`src/rtl/sqrt_loop.sv`:
```
// Iterative integer square root: a proportional loop with gain 2^-G that
// drives y toward sqrt(din), taking one SQUARE and one UPDATE cycle per iteration.
module sqrt_loop #(
  parameter int W        = 16,
  parameter int G        = 8,
  parameter int MAX_ITER = 32,
  localparam int OW      = W / 2,
  localparam int CW      = $clog2(MAX_ITER + 1)
) (
  input  logic          clk_100k,
  input  logic          reset_n,
  input  logic          start,
  input  logic [W-1:0]  din,
  output logic [OW-1:0] dout,
  output logic          done,
  output logic          busy,
  output logic          timeout,
  output logic [CW-1:0] iter_cnt
);

  typedef enum logic [1:0] {
    S_IDLE,
    S_SQUARE,
    S_UPDATE
  } state_t;

  localparam logic signed [W+1:0] Y_MAX = {{(W+2-OW){1'b0}}, {OW{1'b1}}};
  localparam logic [CW-1:0]       COUNT_LIMIT = CW'(MAX_ITER);

  state_t r_state;
  state_t w_stateNext;

  logic [W-1:0]  r_dinR;
  logic [W-1:0]  r_sq;
  logic [OW-1:0] r_y;
  logic [CW-1:0] r_count;
  logic [OW-1:0] r_dout;
  logic          r_done;
  logic          r_busy;
  logic          r_timeout;
  logic [CW-1:0] r_iterCnt;

  logic [W-1:0]         w_sq;
  logic signed [W:0]    w_err;
  logic signed [W:0]    w_step;
  logic signed [W+1:0]  w_sum;
  logic [OW-1:0]        w_yNext;
  logic                 w_converged;
  logic                 w_terminate;
  logic                 w_accept;

  // OW-bit operand squared fits exactly in W bits.
  assign w_sq   = W'(r_y) * W'(r_y);
  assign w_err  = $signed({1'b0, r_dinR}) - $signed({1'b0, r_sq});
  assign w_step = w_err >>> G;
  assign w_sum  = $signed({{(W+2-OW){1'b0}}, r_y}) + $signed({w_step[W], w_step});

  always_comb begin
    w_yNext = r_y;
    if (w_sum < 0) begin
      w_yNext = '0;
    end else if (w_sum > Y_MAX) begin
      w_yNext = '1;
    end else begin
      w_yNext = w_sum[OW-1:0];
    end
  end

  assign w_converged = !w_err[W] && ((w_step == '0) || (r_y == '1));
  assign w_terminate = w_converged || (r_count == COUNT_LIMIT);
  assign w_accept    = (r_state == S_IDLE) && start;

  always_ff @(posedge clk_100k or negedge reset_n) begin
    if (!reset_n) begin
      r_state <= S_IDLE;
    end else begin
      r_state <= w_stateNext;
    end
  end

  always_comb begin
    w_stateNext = r_state;
    case (r_state)
      S_IDLE: begin
        if (start) begin
          w_stateNext = S_SQUARE;
        end
      end
      S_SQUARE: begin
        w_stateNext = S_UPDATE;
      end
      S_UPDATE: begin
        w_stateNext = w_terminate ? S_IDLE : S_SQUARE;
      end
      default: begin
        w_stateNext = S_IDLE;
      end
    endcase
  end

  // Datapath and result registers; done is a single-cycle strobe.
  always_ff @(posedge clk_100k or negedge reset_n) begin
    if (!reset_n) begin
      r_dinR    <= '0;
      r_sq      <= '0;
      r_y       <= '0;
      r_count   <= '0;
      r_dout    <= '0;
      r_done    <= 1'b0;
      r_busy    <= 1'b0;
      r_timeout <= 1'b0;
      r_iterCnt <= '0;
    end else begin
      r_done <= 1'b0;
      if (w_accept) begin
        r_dinR  <= din;
        r_y     <= '0;
        r_count <= '0;
        r_busy  <= 1'b1;
      end
      if (r_state == S_SQUARE) begin
        r_sq    <= w_sq;
        r_count <= r_count + CW'(1);
      end
      if (r_state == S_UPDATE) begin
        r_y <= w_yNext;
        if (w_terminate) begin
          r_dout    <= w_yNext;
          r_iterCnt <= r_count;
          r_timeout <= !w_converged;
          r_done    <= 1'b1;
          r_busy    <= 1'b0;
        end
      end
    end
  end

  assign dout     = r_dout;
  assign done     = r_done;
  assign busy     = r_busy;
  assign timeout  = r_timeout;
  assign iter_cnt = r_iterCnt;

endmodule

```
`config.mk`:
```
export PLATFORM = asap7
export DESIGN_NAME = sqrt_loop
export DESIGN_NICKNAME = d
export VERILOG_FILES = /design/src/rtl/sqrt_loop.sv
export SDC_FILE = /design/constraint.sdc
export NUM_CORES = 1
export LEC_CHECK = 0
export BUFFER_PORTS_ARGS = -buffer_cell BUFx2_ASAP7_75t_R
export CORE_ASPECT_RATIO = 0.8
export CORE_MARGIN = 0.5
export CORE_UTILIZATION = 55
export CORNER = TC
export CTS_CLUSTER_SIZE = 40
export DETAILED_ROUTE_END_ITERATION = 12
export GPL_TIMING_DRIVEN = 0
export PLACE_DENSITY = 0.87
export SYNTH_ARGS = -nofsm -noshare
export SYNTH_HDL_FRONTEND = slang
export SYNTH_SLANG_ARGS = --single-unit
```
`constraint.sdc`:
```
# times in ps, capacitances in fF
create_clock -name clk_100k -period 859 [get_ports clk_100k]
set_clock_uncertainty 15 [all_clocks]
set_input_delay 85.9 -clock clk_100k [delete_from_list [all_inputs] [get_ports clk_100k]]
set_output_delay 85.9 -clock clk_100k [all_outputs]
set_load 3 [all_outputs]
```
==> reports/summary.txt, run 1 <==
antenna viol nets, final: 0
power per cell area: 9902 nW/um^2
Worst Path Class, Setup: flop to flop
Peak Freq: 1.361 GHz
Clk Latency, worst-skew pair: 64 ps
vias per cell: 7.533
I/O Pins: 36
Final Hold Fails: 0
register area share after synthesis: 30.35%
final hold slack: 8.323 ps
VDD IR max: 3.703 mV
drt wl/cell: 2.048 um
FF-to-FF Start: r_y[6]
largest cells by area after synthesis: DFFASRHQNx1 (30%), XNOR2x2 (8.6%), AO21x1 (7.3%)
total CTS buffers: 9
Syn. warnings: 1
Die X: 14.48 um
cell area after layout: 89.94 um^2
Row Count: 39
hold crit path type: input pin to asynchronous set/reset pin
register bit total from synthesis: 64
unrepaired setup endpoints after global routing: no
H-tree lvl count: 3
Max Cap Viol: 0
synth-to-layout area growth: 12.53%
Yosys top cell area share: 30.35%
Worst setup EP type: flop
measured slew at the worst slew-check pin: 142.5 ps
Sink Count: 64
FF-to-FF End: r_sq[13]
M2 WL: 584 um
clk buf depth: 2
number of library cell types mapped by synthesis: 47
Max FO, Critical Path: 10
worst-case reg-to-reg path depth: 17
gp weighted congestion: 0.5883
Async SR Flop Fraction: 100.0%
grt total ovfl: 0
CP required: 891 ps
Netlist Area Pre-Place: 79.93 um^2
Max Slew Vio Count: 0
Die H: 11.78 um
M4 wire length: 226 um
Reg2Reg Setup Slack: 124 ps
CP arrival: 767 ps
fill count: 645
Gate Count Post-Synth: 601
Via Count: 5989
first-pass GRT wire length: 2.604 mm
Total GRT Usage: 11.87%
setup TNS: 0 ps
type of origin of the critical path: flop
DR pass1 iterations: 4
Port-buffer cells: 35
total placed instance area: 87.51 um^2
WL final: 1.628 mm
mean area per synthesized cell: 0.1330 um^2
CTS root buffer: BUFx4
Setup Viol. Count Final: 0
Rel. slew slack: 55.46%
Post-CTS Setup Repair Bufs: 0
initial DRC count: 159
Die Area: 170.6 um^2
Leak: 71.16 nW
top_reg_cell synth: DFFASRHQNx1
Design Power: 0.8907 mW
hold buffers post-CTS: 0
DP HPWL: 1.276 mm
M3 Wirelength: 795 um
min Tclk post-route: 734.7 ps
Register Area: 24.26 um^2
Yosys top cell by area: DFFASRHQNx1
status: finished, final reports clean
fraction of final layout cells sized beyond drive strength 1: 38.63%
Clk pin slew, worst setup/hold paths: 24 ps
pin count of the biggest net entering global routing: 65
CORE AREA: 141.0 um^2
CTS tree: done
Layout Nets: 745
vias in the first global route: 5356
initial core utilization: 56.68%
Multi-input gate area: 49.95 um^2
post-CTS sizing: 0
Tcrit/Tclk final: 85.53%
ant diodes: 0
Core Util, Final: 63.78%
drc violations: 0
## report_power, final
| group | switching (mW) | leakage [nW] | internal [mW] |
|---|---|---|---|
| combinational | 0.339 | 59.2 | 0.330 |
| clock | 0.0377 | 1.88 | 0.0235 |
| sequential | 0.0359 | 10.1 | 0.125 |
| total | 0.412 | 71.2 | 0.478 |
## area by class of cell
| cell class | instances | share of cell area (%) |
|---|---|---|
| sequential | 64 | 26.97 |
| buffer | 28 | 2.740 |
| tap | 78 | 2.529 |
| multi-input combinational | 436 | 55.54 |
| tie | 64 | 3.112 |
| timing repair buffer | 37 | 3.550 |
| clock buffer | 9 | 1.021 |
| clock inverter | 7 | 0.9726 |
| inverter | 72 | 3.566 |
## per-stage QoR
stage               setup WS [ps]  instances
finish                      124.3        795
detailed placement          132.9        777
CTS                         126.7        793
floorplan                   181.2        664
global placement            143.8        777
global route                101.6        795
## placed cells by master (no fill, tap or decap), drive strengths merged, types with 3 or more instances in the layout
master,synthesis,layout
AO32,11,11
AO221,4,4
AND2,35,35
OA211,9,9
OR2,10,10
NOR2,23,23
AND4,8,8
OR4,3,3
OR3,18,18
OA21,34,34
AOI21,7,7
FA,14,14
AO22,7,7
INV,72,78
XOR2,14,14
DFFASRHQN,64,64
OA22,3,3
NAND2,41,41
AO21,68,68
BUF,28,74
XNOR2,47,47
MAJ,36,36
TIEHI,1,64
OAI21,13,13
AND3,16,16
## flip-flops by register name, indices dropped and copies added (netlist names)
name      count
busy          1
done          1
dout          8
iter_cnt      6
r_count       6
r_dinR       16
r_sq         15
r_state       2
r_y           8
timeout       1
## worst max path at each step
stage	startpoint	slack, ps	to
2_1_floorplan	r_y[6]	181	r_sq[13]
3_3_place_gp	r_y[6]	144	r_sq[13]
3_5_place_dp	r_y[6]	133	r_sq[13]
4_1_cts	r_y[6]	127	r_sq[13]
5_1_grt	r_y[6]	102	r_sq[13]
6_report	r_y[6]	124	r_sq[13]
## metal layers
metal	up-vias	part of all wire, %	GRT usage [%]
M1	2159	-	-
M4	35	14	2.694
M6	0	0	0
M5	0	1.4	1.290
M3	491	49	23.51
M7	-	0	0
M2	3304	36	30.63
## synth_stat cells, drive strengths merged, types with 2 or more instances
master      n
OR3        18
FA         14
AO21       68
OA21       34
AO22        7
DFFASRHQN  64
OR2        10
OA22        3
NOR2       23
OAI21      13
MAJ        36
INV        72
XNOR2      47
OA211       9
XOR2       14
AO32       11
OR4         3
AO211       2
AND3       16
AO221       4
AND2       35
BUF        28
NAND2      41
AOI211      2
AND4        8
OR5         2
AOI21       7
AOI22       2
## critical path, cell delays in order, from the launching register on
cell	delay [ps]
DFFASRHQNx1	57
BUFx3	27
BUFx2	40
NOR2x1	29
XOR2x2	42
XNOR2x2	38
FAx1	42
INVx1	20
FAx1	43
INVx1	20
FAx1	115
MAJx2	58
OA21x2	18
OA21x2	28
FAx1	25
XNOR2x2	42
XNOR2x2	30
OA21x2	21
## cell families (layout without fill, tap and decap cells)
kind of cell | Yosys count | in the layout | synth area share [%]
AO/OA/AOI/OAI | 167 | 167 | 22.71
buffers and inverters | 100 | 153 | 7.096
XOR/XNOR | 61 | 61 | 12.31
AND/OR/NAND/NOR | 158 | 158 | 17.99
flip-flops | 64 | 64 | 30.35
adder cells (fa/ha/maj) | 50 | 50 | 9.486
other | 1 | 64 | 0.05472
Note: power is estimated with default switching activity, not from simulation.
==> run 2: changes to the inputs <==
Settings changed: CORE_UTILIZATION 55 to 54, PLACE_DENSITY 0.87 to 0.86.
==> run 2 against run 1 <==
Net effect:
- first-iteration DRC count rose by 25%
- count of clock-buffer cells in the layout grew 2
- non-clock buffer count down 2
- largest cell class unchanged
- critical endpoint unchanged
- via count is 0.37% higher
==> reports/summary.txt, run 2 (synthesized netlist as in run 1, its figures left out) <==
status: finished, final reports clean (unchanged)
Rel. slew slack: 2.226% (was 55.46%)
Row Count: 40 (was 39)
CORE AREA: 146.4 um^2 (was 141.0 um^2)
Max FO, Critical Path: 10 (unchanged)
Reg2Reg Setup Slack: 131 ps (was 124 ps)
drc violations: 0 (unchanged)
gp weighted congestion: 0.6058 (was 0.5883)
Clk pin slew, worst setup/hold paths: 21 ps (was 24 ps)
pre-CTS WS: 136.3 ps (was 132.9 ps)
Tcrit/Tclk final: 84.72% (was 85.53%)
max FFs per register: 16 (unchanged)
Die X: 14.60 um (was 14.48 um)
Max Slew Vio Count: 0 (unchanged)
Sink Count: 64 (unchanged)
setup TNS: 0 ps (unchanged)
CP arrival: 761 ps (was 767 ps)
FF-to-FF End: r_sq[13] (unchanged)
Die Area: 173.5 um^2 (was 170.6 um^2)
Worst Hold Path EP: r_dinR[0]
Hold Path Depth: 2
Setup Viol. Count Final: 0 (unchanged)
antenna viol nets, final: 0 (unchanged)
FF-to-FF Start: r_y[6] (unchanged)
Layout Nets: 743 (was 745)
DR pass1 iterations: 4 (unchanged)
pin count of the biggest net entering global routing: 65 (unchanged)
vias in the first global route: 5277 (was 5356)
Worst Path Class, Setup: flop to flop (unchanged)
Total GRT Usage: 11.89% (was 11.87%)
H-tree lvl count: 3 (unchanged)
CP required: 892 ps (was 891 ps)
post-CTS sizing: 0 (unchanged)
Peak Freq: 1.374 GHz (was 1.361 GHz)
type of origin of the critical path: flop (unchanged)
clk buf depth: 2 (unchanged)
grt total ovfl: 0 (unchanged)
total CTS buffers: 9 (unchanged)
Via Count: 6011 (was 5989)
CTS root buffer: BUFx4 (unchanged)
commonest non-fill, non-tap cell in the layout: INVx1 (unchanged)
Port-buffer cells: 35 (unchanged)
Final Hold Fails: 0 (unchanged)
I/O Pins: 36 (unchanged)
power per cell area: 9942 nW/um^2 (was 9902 nW/um^2)
Max Cap Viol: 0 (unchanged)
most frequent cells in the layout: INVx1 (69), AO21x1 (67), DFFASRHQNx1 (64), TIEHIx1 (64), BUFx2 (55) (was INVx1 (69), AO21x1 (67), DFFASRHQNx1 (64), TIEHIx1 (64), BUFx2 (54))
measured slew at the worst slew-check pin: 312.9 ps (was 142.5 ps)
WL final: 1.621 mm (was 1.628 mm)
DP HPWL: 1.258 mm (was 1.276 mm)
drt wl/cell: 2.042 um (was 2.048 um)
fraction of final layout cells sized beyond drive strength 1: 38.38% (was 38.63%)
Hold Crit Start: din[0]
first-pass GRT wire length: 2.607 mm (was 2.604 mm)
fin worst setup slack: 131.2 ps (was 124.3 ps)
initial core utilization: 54.60% (was 56.68%)
Worst setup EP type: flop (unchanged)
vias per cell: 7.571 (was 7.533)
Leak: 70.07 nW (was 71.16 nW)
CTS tree: done (unchanged)
unrepaired setup endpoints after global routing: no (unchanged)
hold buffers post-CTS: 0 (unchanged)
VDD IR max: 3.337 mV (was 3.703 mV)
Clk Latency, worst-skew pair: 64 ps (about the same)
initial DRC count: 199 (was 159)
Top reg by flops: r_dinR (unchanged)
min Tclk post-route: 727.8 ps (was 734.7 ps)
ant diodes: 0 (unchanged)
Die H: 11.88 um (was 11.78 um)
Largest regs: r_dinR x16, r_sq x15 (unchanged)
Post-CTS Setup Repair Bufs: 0 (unchanged)
hold crit path type: input pin to flop (was input pin to asynchronous set/reset pin)
worst-case reg-to-reg path depth: 17 (unchanged)
synth-to-layout area growth: 11.47% (was 12.53%)
-- run 2: changes by cell type in the layout (fill, tap and decap cells not counted) --
cell and change:
INVx3 -1, BUFx16f -2, BUFx2 +1, INVx6 -1, BUFx8 +1, CKINVDCx5p33 -1
-- run 2: stage by stage --
stage	power (mW)	instances	hold slack, ps	area, um^2	util [%]
4_1_cts	0.8813	794	24.73	89.10	60.87
3_3_place_gp	0.8098	779	48.72	87.57	59.82
3_5_place_dp	0.8195	779	50.67	87.57	59.82
2_1_floorplan	0.7407	664	46.14	82.68	-
6_report	0.8858	794	26.49	89.10	60.87
5_1_grt	0.9144	794	22.50	89.10	60.87
-- run 2: worst max-delay path by stage --
| stage | start | to | slack [ps] | cells past startpoint |
|---|---|---|---|---|
| floorplan | r_y[6] | r_sq[13] | 181 | 17 |
| global placement | r_y[6] | r_sq[13] | 144 | 17 |
| detailed placement | r_y[6] | r_sq[13] | 136 | 17 |
| CTS | r_y[6] | r_sq[13] | 130 | 17 |
| global route | r_y[6] | r_sq[13] | 103 | 17 |
| finish | r_y[6] | r_sq[13] | 131 | 17 |
-- run 2: report_power, final --
group / leakage (nW) / total, mW / internal (mW) / switching (mW)
logic: 58.1 / 0.664 / 0.329 / 0.335
registers: 10.1 / 0.161 / 0.125 / 0.0359
clock network: 1.82 / 0.0604 / 0.0263 / 0.0341
total: 70.1 / 0.886 / 0.480 / 0.405
-- run 2: area by class of cell --
class / count / area (um^2)
Clock inverter: 4 / 0.3645
Timing Repair Buffer: 35 / 2.552
Inverter: 72 / 3.208
Sequential cell: 64 / 24.26
Tap cell: 80 / 2.333
Fill cell: 743 / 57.28
Buffer: 28 / 2.464
Tie cell: 64 / 2.799
Multi-Input combinational cell: 436 / 49.95
Clock buffer: 11 / 1.166
-- run 2: critical path, cell delays in order, from the launching register on --
cell	delay [ps]
DFFASRHQNx1	57
BUFx3	27
BUFx2	39
NOR2x1	29
XOR2x2	42
XNOR2x2	38
FAx1	41
INVx1	19
FAx1	44
INVx1	20
FAx1	115
MAJx2	58
OA21x2	18
OA21x2	28
FAx1	24
XNOR2x2	42
XNOR2x2	29
OA21x2	20
-- run 2: per-layer routing --
metal  global-route usage (%)  vias to the layer above  wire (um)
M7                          0                        -          0
M6                          0                        0          0
M5                      2.408                        2         27
M4                      2.504                       44        213
M3                      22.83                      443        783
M2                      30.66                     3365        596
M1                          -                     2157          -
==> run 3: changes to the inputs <==
Settings changed: PLACE_DENSITY 0.86 to 0.89.
Clock period 859 ps to 610 ps, I/O delays scaled along.
==> run 3 against run 2 <==
Net effect:
- the run now ends with negative setup slack unresolved
- combinational power is 55% higher
- setup slack worse by 180 ps
- via count is 5.7% higher
- die area stayed put
- critical path type unchanged
- critical endpoint is now r_y[2]
==> reports/summary.txt, run 3 (synthesized netlist as in run 1, its figures left out) <==
status: finished with violations (was finished, final reports clean)
failing checks: negative setup slack
Top reg by flops: r_dinR (unchanged)
Die H: 11.88 um (unchanged)
register share of total power: 16.6% (was 18.2%)
gp weighted congestion: 0.5941 (was 0.6058)
CP required: 639 ps (was 892 ps)
clk buf depth: 2 (unchanged)
total placed instance area: 87.89 um^2 (was 87.57 um^2)
Worst Path Class, Setup: flop to flop (unchanged)
pin count of the biggest net entering global routing: 65 (unchanged)
Leak: 82.07 nW (was 70.07 nW)
DR pass1 iterations: 4 (unchanged)
CP arrival: 688 ps (was 761 ps)
initial DRC count: 156 (was 199)
Final Hold Fails: 0 (unchanged)
worst path bufs/invs: 2 (was 4)
initial core utilization: 54.60% (unchanged)
grt total ovfl: 0 (unchanged)
Worst setup EP type: flop (unchanged)
Pint: 0.7351 mW (was 0.4803 mW)
Max Slew Vio Count: 0 (unchanged)
fraction of final layout cells sized beyond drive strength 1: 44.10% (was 38.38%)
max FFs per register: 16 (unchanged)
power per cell area: 14030 nW/um^2 (was 9942 nW/um^2)
fin worst setup slack: -49.01 ps (was 131.2 ps)
unrepaired setup endpoints after global routing: yes (was no)
min Tclk post-route: 659.0 ps (was 727.8 ps)
type of origin of the critical path: flop (unchanged)
antenna viol nets, final: 0 (unchanged)
Total GRT Usage: 12.62% (was 11.89%)
Die Area: 173.5 um^2 (unchanged)
critical path's largest stage delay: 79 ps (was 115 ps)
Layout Nets: 800 (was 743)
commonest non-fill, non-tap cell in the layout: INVx1 (unchanged)
Clk Latency, worst-skew pair: 64 ps (about the same)
Sw Pwr: 0.6064 mW (was 0.4054 mW)
WL final: 1.806 mm (was 1.621 mm)
CP max stage cell: DFFASRHQNx1 (was FAx1)
Port-buffer cells: 35 (unchanged)
hold crit path type: input pin to flop (unchanged)
DP HPWL: 1.277 mm (was 1.258 mm)
vias in the first global route: 5617 (was 5277)
Tcrit/Tclk final: 108.0% (was 84.72%)
most numerous cell on the critical path: AO32x1 (was FAx1)
measured slew at the worst slew-check pin: 118.1 ps (was 312.9 ps)
Max FO, Critical Path: 5 (was 10)
crit path cell chain: XNOR2x1, AND2x2, AO32x1, OA211x2, AO21x1, XNOR2x2, FAx1, INVx1, AND2x2, OA211x2, AOI211x1, OA31x2, AO32x1, AOI22x1, OAI22x1, MAJx2, OA21x2, BUFx2, AO21x1, AO32x1 (was BUFx3, BUFx2, NOR2x1, XOR2x2, XNOR2x2, FAx1, INVx1, FAx1, INVx1, FAx1, MAJx2, OA21x2, OA21x2, FAx1, XNOR2x2, XNOR2x2, OA21x2)
Row Count: 40 (unchanged)
ant diodes: 0 (unchanged)
Crit path max-delay family: compound AO/OA/AOI/OAI gates (was adder cells)
CORE AREA: 146.4 um^2 (unchanged)
CTS tree: done (unchanged)
pre-CTS WS: -90.90 ps (was 136.3 ps)
Design Power: 1.342 mW (was 0.8858 mW)
VDD IR max: 5.094 mV (was 3.337 mV)
drt wl/cell: 2.122 um (was 2.042 um)
total CTS buffers: 9 (unchanged)
Via Count: 6353 (was 6011)
drc violations: 0 (unchanged)
Sink Count: 64 (unchanged)
cell area after layout: 95.63 um^2 (was 89.10 um^2)
first-pass GRT wire length: 2.762 mm (was 2.607 mm)
Sw Share: 45.20% (was 45.77%)
Die X: 14.60 um (unchanged)
synth-to-layout area growth: 19.65% (was 11.47%)
combinational share of power: 77.0% (was 75.0%)
vias per cell: 7.465 (was 7.571)
power share of the clock group: 6.3% (was 6.8%)
Core Util, Final: 65.33% (was 60.87%)
I/O Pins: 36 (unchanged)
Clk pin slew, worst setup/hold paths: 22 ps (was 21 ps)
CTS root buffer: BUFx4 (unchanged)
Max Cap Viol: 0 (unchanged)
Peak Freq: 1.517 GHz (was 1.374 GHz)
Largest regs: r_dinR x16, r_sq x15 (unchanged)
H-tree lvl count: 3 (unchanged)
Rel. slew slack: 63.08% (was 2.226%)
most frequent cells in the layout: INVx1 (69), AO21x1 (67), DFFASRHQNx1 (64), TIEHIx1 (64), BUFx3 (56) (was INVx1 (69), AO21x1 (67), DFFASRHQNx1 (64), TIEHIx1 (64), BUFx2 (55))
Setup Viol. Count Final: 17 (was 0)
==> run 3: changes by cell type in the layout (fill, tap and decap cells not counted), sizes merged <==
cell  previous run  this run
BUF             74       131
==> run 3: worst paths after layout <==
path / start / to / slack (ps) / cells past startpoint
worst min register to register: r_sq[2] / r_sq[2] / 51 / 1
worst max-delay path: r_sq[6] / r_y[2] / -49 / 20
max in group asynchronous: reset_n / r_dinR[4] / 511 / 4
min in group asynchronous: reset_n / iter_cnt[5] / 14 / 3
worst min-delay path: din[0] / r_dinR[0] / 2 / 2
worst max register to register: r_sq[6] / r_y[2] / -49 / 20
==> run 3: what timing repair did <==
item / 4_1_cts / 5_1_grt
endpoints found under the setup margin: 21 / 19
pin swaps: 19 / 23
hold endpoints to repair: 0 / 11
gates cloned: 1 / 0
setup buffers: 37 / 16
gates resized for setup: 17 / 8
hold buffers: 0 / 3
==> run 3: per-layer routing <==
layer / up-vias / wire length (um) / track usage (%)
M5: 0 / 24 / 2.039
M4: 41 / 271 / 3.859
M1: 2270 / - / -
M3: 544 / 904 / 25.24
M7: - / 0 / 0
M6: 0 / 0 / 0
M2: 3498 / 604 / 30.70
==> run 3: cell type report <==
cell class              instances  area (um^2)
clock buffers                  11        1.166
repair buffers                 93        8.034
fillers                       668        50.75
multi-input cells             436        50.56
clock inverters                 4       0.3645
tie cells                      64        2.799
plain buffers                  27        2.901
inverters                      72        3.208
well taps                      80        2.333
flip-flops and latches         64        24.26
==> run 3: stage by stage <==
| stage | cells | hold WS (ps) | TNS (ps) |
|---|---|---|---|
| after CTS | 831 | 0.6409 | -624.4 |
| after detailed placement | 779 | 50.76 | -1369 |
| after floorplan | 664 | 24.84 | -439.9 |
| after global placement | 779 | 48.77 | -1162 |
| final | 851 | 1.702 | -663.9 |
| after global routing | 851 | 0.2872 | -896.1 |
==> run 3: power by group through the flow <==
stage,sequential (mW),combinational (mW),clock [mW]
global placement,0.228,0.918,0
floorplan,0.222,0.827,0
finish,0.223,1.03,0.0848
detailed placement,0.229,0.932,0
CTS,0.224,0.988,0.0852
global route,0.227,1.06,0.0890
